<file path="config.mk">
export PLATFORM = asap7
export DESIGN_NAME = flash_bus_bridge
export DESIGN_NICKNAME = d
export VERILOG_FILES = /design/src/rtl/flash_bus_bridge_pkg.sv /design/src/rtl/flash_bus_bridge_e_sync_edge.sv /design/src/rtl/flash_bus_bridge.sv
export SDC_FILE = /design/constraint.sdc
export NUM_CORES = 1
export LEC_CHECK = 0
export ABC_AREA = 1
export ABC_CLOCK_PERIOD_IN_PS = 256
export BUFFER_PORTS_ARGS = -buffer_cell BUFx2_ASAP7_75t_R
export CORE_MARGIN = 1.5
export CORE_UTILIZATION = 57
export CORNER = BC
export DETAILED_ROUTE_END_ITERATION = 8
export PLACE_DENSITY_LB_ADDON = 0.25
export SYNTH_ARGS = -nofsm -noshare
export SYNTH_HDL_FRONTEND = slang
export SYNTH_SLANG_ARGS = --single-unit
</file>
<file path="constraint.sdc">
# times in ps, capacitances in fF
create_clock -name clk -period 256 [get_ports clk]
set_input_delay 12.8 -clock clk [delete_from_list [all_inputs] [get_ports clk]]
set_output_delay 12.8 -clock clk [all_outputs]
set_load 5 [all_outputs]
</file>
<file path="src/rtl/flash_bus_bridge_pkg.sv">
// flash_bus_bridge_pkg: shared FSM encoding, SPI opcodes and default timeout.
package flash_bus_bridge_pkg;
    typedef enum logic [2:0] {IDLE, CACHE, REQ, BUSY, DONE, HOLD} state_t;
    localparam logic SPI_RD = 1'b1;
    localparam logic SPI_WR = 1'b0;
    localparam int DEFAULT_TIMEOUT = 1023;
endpackage

</file>
<file path="src/rtl/flash_bus_bridge_e_sync_edge.sv">
// e_sync_edge: 2-flop synchronizer for the 6809 E clock with edge strobes.
module e_sync_edge (
    input  logic clk,
    input  logic reset,
    input  logic i_e,
    output logic o_rise,
    output logic o_fall
);
    logic s1_q, s1_d, s2_q, s2_d;

    always_comb begin
        s1_d = reset ? i_e : 1'b0;
        s2_d = reset ? s1_q : 1'b0;
    end

    always_ff @(posedge clk) begin
        s1_q <= s1_d;
        s2_q <= s2_d;
    end

    // Strobes come from the flop pair so the FSM acts on the second edge after E rises.
    assign o_rise = s1_q & ~s2_q;
    assign o_fall = ~s1_q & s2_q;
endmodule

</file>
<file path="src/rtl/flash_bus_bridge.sv">
// flash_bus_bridge: 6809 bus to SPI flash controller bridge with a one-byte read cache.
module flash_bus_bridge
    import flash_bus_bridge_pkg::*;
#(
    parameter logic [15:0] BASE_ADDR = 16'hE000,
    parameter int          TIMEOUT   = DEFAULT_TIMEOUT
) (
    input  logic        clk,
    input  logic        reset,
    input  logic [15:0] i_ADDRESS_BUS,
    input  logic [7:0]  i_DataBus,
    input  logic        i_RW,
    input  logic        i_E,
    output logic [7:0]  o_cpu_data,
    output logic        o_cpu_data_oe,
    output logic        o_MRDY,
    output logic        o_spi_ce,
    output logic [15:0] o_spi_addr,
    output logic        o_spi_rw,
    output logic [7:0]  o_spi_wdata,
    input  logic [7:0]  i_spi_data,
    input  logic        i_spi_ready,
    output logic        o_timeout
);
    localparam logic [9:0] TMO = 10'(TIMEOUT);

    state_t      state_q;
    logic        rd_q, cache_valid_q;
    logic [11:0] cache_tag_q;
    logic [7:0]  cache_data_q;
    logic [9:0]  cnt_q;
    logic        e_rise, e_fall, hit, cache_hit, expired;

    e_sync_edge u_sync (
        .clk    (clk),
        .reset  (reset),
        .i_e    (i_E),
        .o_rise (e_rise),
        .o_fall (e_fall)
    );

    assign hit       = i_ADDRESS_BUS[15:12] == BASE_ADDR[15:12];
    assign cache_hit = i_RW && cache_valid_q && cache_tag_q == i_ADDRESS_BUS[11:0];
    assign expired   = (state_q == REQ || state_q == BUSY) && cnt_q == TMO;

    always_ff @(posedge clk) begin
        if (!reset) begin
            state_q       <= IDLE;
            rd_q          <= 1'b1;
            cache_valid_q <= 1'b0;
            cache_tag_q   <= '0;
            cache_data_q  <= '0;
            cnt_q         <= '0;
            o_cpu_data    <= '0;
            o_cpu_data_oe <= 1'b0;
            o_MRDY        <= 1'b1;
            o_spi_ce      <= 1'b0;
            o_spi_addr    <= '0;
            o_spi_rw      <= SPI_RD;
            o_spi_wdata   <= '0;
            o_timeout     <= 1'b0;
        end else if (expired) begin
            o_spi_ce      <= 1'b0;
            o_timeout     <= 1'b1;
            o_cpu_data    <= 8'hFF;
            o_MRDY        <= 1'b1;
            o_cpu_data_oe <= rd_q;
            state_q       <= HOLD;
        end else begin
            case (state_q)
                IDLE: if (e_rise && hit) begin
                    o_MRDY <= 1'b0;
                    rd_q   <= i_RW;
                    if (cache_hit) state_q <= CACHE;
                    else begin
                        state_q     <= REQ;
                        o_spi_ce    <= 1'b1;
                        o_spi_addr  <= i_ADDRESS_BUS;
                        o_spi_rw    <= i_RW ? SPI_RD : SPI_WR;
                        o_spi_wdata <= i_DataBus;
                        cnt_q       <= '0;
                    end
                end
                CACHE: begin
                    o_cpu_data    <= cache_data_q;
                    o_MRDY        <= 1'b1;
                    o_cpu_data_oe <= 1'b1;
                    state_q       <= HOLD;
                end
                REQ: begin
                    cnt_q <= cnt_q + 10'd1;
                    if (!i_spi_ready) begin
                        o_spi_ce <= 1'b0;
                        state_q  <= BUSY;
                    end
                end
                BUSY: begin
                    cnt_q <= cnt_q + 10'd1;
                    if (i_spi_ready) state_q <= DONE;
                end
                DONE: begin
                    if (rd_q) begin
                        o_cpu_data   <= i_spi_data;
                        cache_data_q <= i_spi_data;
                        cache_tag_q  <= o_spi_addr[11:0];
                    end
                    cache_valid_q <= rd_q;
                    o_MRDY        <= 1'b1;
                    o_cpu_data_oe <= rd_q;
                    state_q       <= HOLD;
                end
                HOLD: if (e_fall) begin
                    o_cpu_data_oe <= 1'b0;
                    state_q       <= IDLE;
                end
                default: state_q <= IDLE;
            endcase
        end
    end
endmodule

</file>
==> reports/results.ini <==
[run_status]
outcome = finished clean

[critical_path]
setup.worst_path.end_class = flip-flop
worstRegToRegCells = 7
start_kind = flip-flop
r2r-start = state_q[1]
reg2reg_to = o_cpu_data[2]
critical_path_class = reg2reg
worstPathMaxFanout = 11
reg2reg_slack_ps = 27
required_ps = 289
cp.arrival_ps = 263

[sta]
worst_slew_pin_slew_ps = 97.3
fin_worst_hold_slack_ps = 0.984
fmax_ghz = 4.36
rsz0062_at_grt = no
max_slew_margin_pct = 69.6
finalCriticalPeriod_ps = 229
slew_viol_final = 0
clock_skew_ps = 3.66
setup_viol_count_final = 0
finalHoldViolations = 0
setup-tns-final_ps = 0
fin_crit_sh_pct = 89.6

[pwr]
p_comb_share_pct = 38.3
clockPowerShare_pct = 17.8
switching_share_pct = 37.4
power.switching_mw = 0.457
ir_worst_vdd_mv = 8.17
intPower_mw = 0.764
power.density_nw_per_um2 = 16900
p_seq_share_pct = 43.9
p_leak_nw = 44.1

[min_path]
hp-class = in2reg
min_from = reset
min_path_cells = 3
hold_end = o_cpu_data_oe

[final_layout]
ff_latch_area_um2 = 21.6
fill_cells = 573
syn2layout_area_growth_pct = 20.8
nets = 656
antennaDiodeCount = 0
multi_input_area_um2 = 32.5
final_cells = 696
drive_gt1_share_pct = 37.1

[yosys]
synth_top_cell_by_area = DFFHQNx1
synth.top_cell.area_share_pct = 36.1
syn-num-nets = 520
synth_most_common_cell = INVx1
synth_warnings = 1
async_flop_share_pct = 0
synth.top_cells.by_count = INVx1 (83), DFFHQNx1 (74), NAND2x1 (65), AOI21x1 (62), OAI21x1 (46)
yosysSeqAreaShare_pct = 36.1
netlist_area_um2 = 59.7
synth_area_per_cell_um2 = 0.124
yosys_register_bits = 74
postSynthCellCount = 483
netlist_top_cells_area = DFFHQNx1 (36%), AOI21x1 (12%), NAND2x1 (9.5%)
synth_cell_types = 25
synth_ff_type = DFFHQNx1

[die]
initial_utilization_pct = 58.6
die_h_um = 13.2
num_rows = 37
core-area_um2 = 102
die_x_um = 13.2
pin_count = 74
dieArea_um2 = 175

[global_routing]
grt_pass1_vias = 4209
grt_pass1_wl_mm = 1.79
grt_max_degree = 33
grt_use_total_pct = 7.59
overflow = 0

[place]
dp_hpwl_um = 773
gp_congestion = 0.541
placed_cells = 617
port_buffers = 73

[cts]
cts.clk_slew.worst_paths_ps = 26
cts_resized = 0
postCtsHoldBufs = 62
root_buffer = BUFx2
h-tree-depth = 3
clock_latency_ps = 46
cts_buffers = 9
cts.sinks = 74
max-clock-path-buffers = 2
cts_tree = built
postCtsSetupBuffers = 0

[drt]
drc_errors = 0
drt-total-wl_mm = 1.04
m2Wirelength_um = 405
m4_length_um = 80
wl_m3_um = 504
vias_per_cell = 6.05
first_iter_violations = 32
routed-via-count = 4209
wl_per_cell_um = 1.50
first_pass_iters = 2
ant_nets = 0

[run]
maxCapViolCount = 0

[power groups by stage]
stage	clock network [mW]	registers [mW]	logic [mW]
floorplan	0	0.541	0.410
global placement	0	0.554	0.445
detailed placement	0	0.555	0.448
CTS	0.219	0.536	0.469
global route	0.232	0.539	0.491
finish	0.217	0.536	0.468
[routing by layer]
metal	global-route usage [%]	vias up	part of all wire, %
M2	15.7	2210	39
M6	0	0	0
M4	3.10	56	7.7
M3	15.2	153	48
M7	0	-	0
M1	-	1788	-
M5	3.09	2	4.9
[final cells by class]
| type | instances | area share (%) |
|---|---|---|
| well taps | 74 | 2.99 |
| clock buffers | 14 | 1.48 |
| flip-flops and latches | 74 | 29.9 |
| inverters | 84 | 5.18 |
| repair buffers | 148 | 15.3 |
| multi-input cells | 302 | 45.1 |
[state kept, by name, summed over array words and instances, names as in the netlist, 3 cells and up]
register,cells
o_cpu_data,8
cnt_q,10
state_q,3
cache_data_q,8
o_spi_wdata,8
o_spi_addr,16
cache_tag_q,12
[worst max-delay path by stage]
stage | startpoint | endpoint | slack (ps) | depth (start not counted)
after detailed placement | state_q[1] | o_cpu_data[2] | 34 | 7
final | state_q[1] | o_cpu_data[2] | 27 | 7
after global placement | state_q[1] | o_cpu_data[3] | 36 | 7
after global routing | state_q[1] | o_cpu_data[3] | 18 | 7
after CTS | state_q[1] | o_cpu_data[2] | 28 | 7
after floorplan | cnt_q[0] | o_cpu_data[0] | 55 | 10
[layout by cell type (no fill, tap or decap)]
cell type	instances
NAND3x1	2
XNOR2x2	10
OAI21x1	46
AOI211x1	1
NAND2x2	4
XOR2x2	11
AOI21x1	62
BUFx6f	2
AND2x2	6
BUFx2	151
BUFx4f	1
NOR3x1	3
NAND2x1	65
OR3x1	1
DFFHQNx1	74
AO21x1	17
AND3x1	5
INVx5	1
INVx1	83
OA21x2	33
NOR2x2	4
OR4x1	1
BUFx3	8
NOR2x1	31
[stage by stage]
stage	setup slack, ps	utilization [%]	power [mW]	cell area (um^2)
after floorplan	54.9	-	0.951	59.7
after global placement	36.2	65.0	0.999	66.3
after detailed placement	34.4	65.0	1.00	66.3
after CTS	28.1	70.5	1.22	71.9
after global routing	17.7	70.7	1.26	72.1
final	26.6	70.7	1.22	72.1
[logic make-up after synthesis]
family | after synthesis | share of synthesized area (%)
xor gates and xnor gates | 21 | 5.64
AOI/OAI and AO/OA | 159 | 29.5
buffers and inverters | 107 | 9.40
and+or+nand+nor | 122 | 19.3
DFF | 74 | 36.1
[critical path: stages (launching register included)]
cell	delay (ps)
DFFHQNx1	63
INVx5	13
NOR2x2	12
NAND2x2	26
NOR2x2	32
AOI21x1	42
NAND2x1	13
AOI21x1	10
No activity file was read; power rests on OpenSTA's default activity.
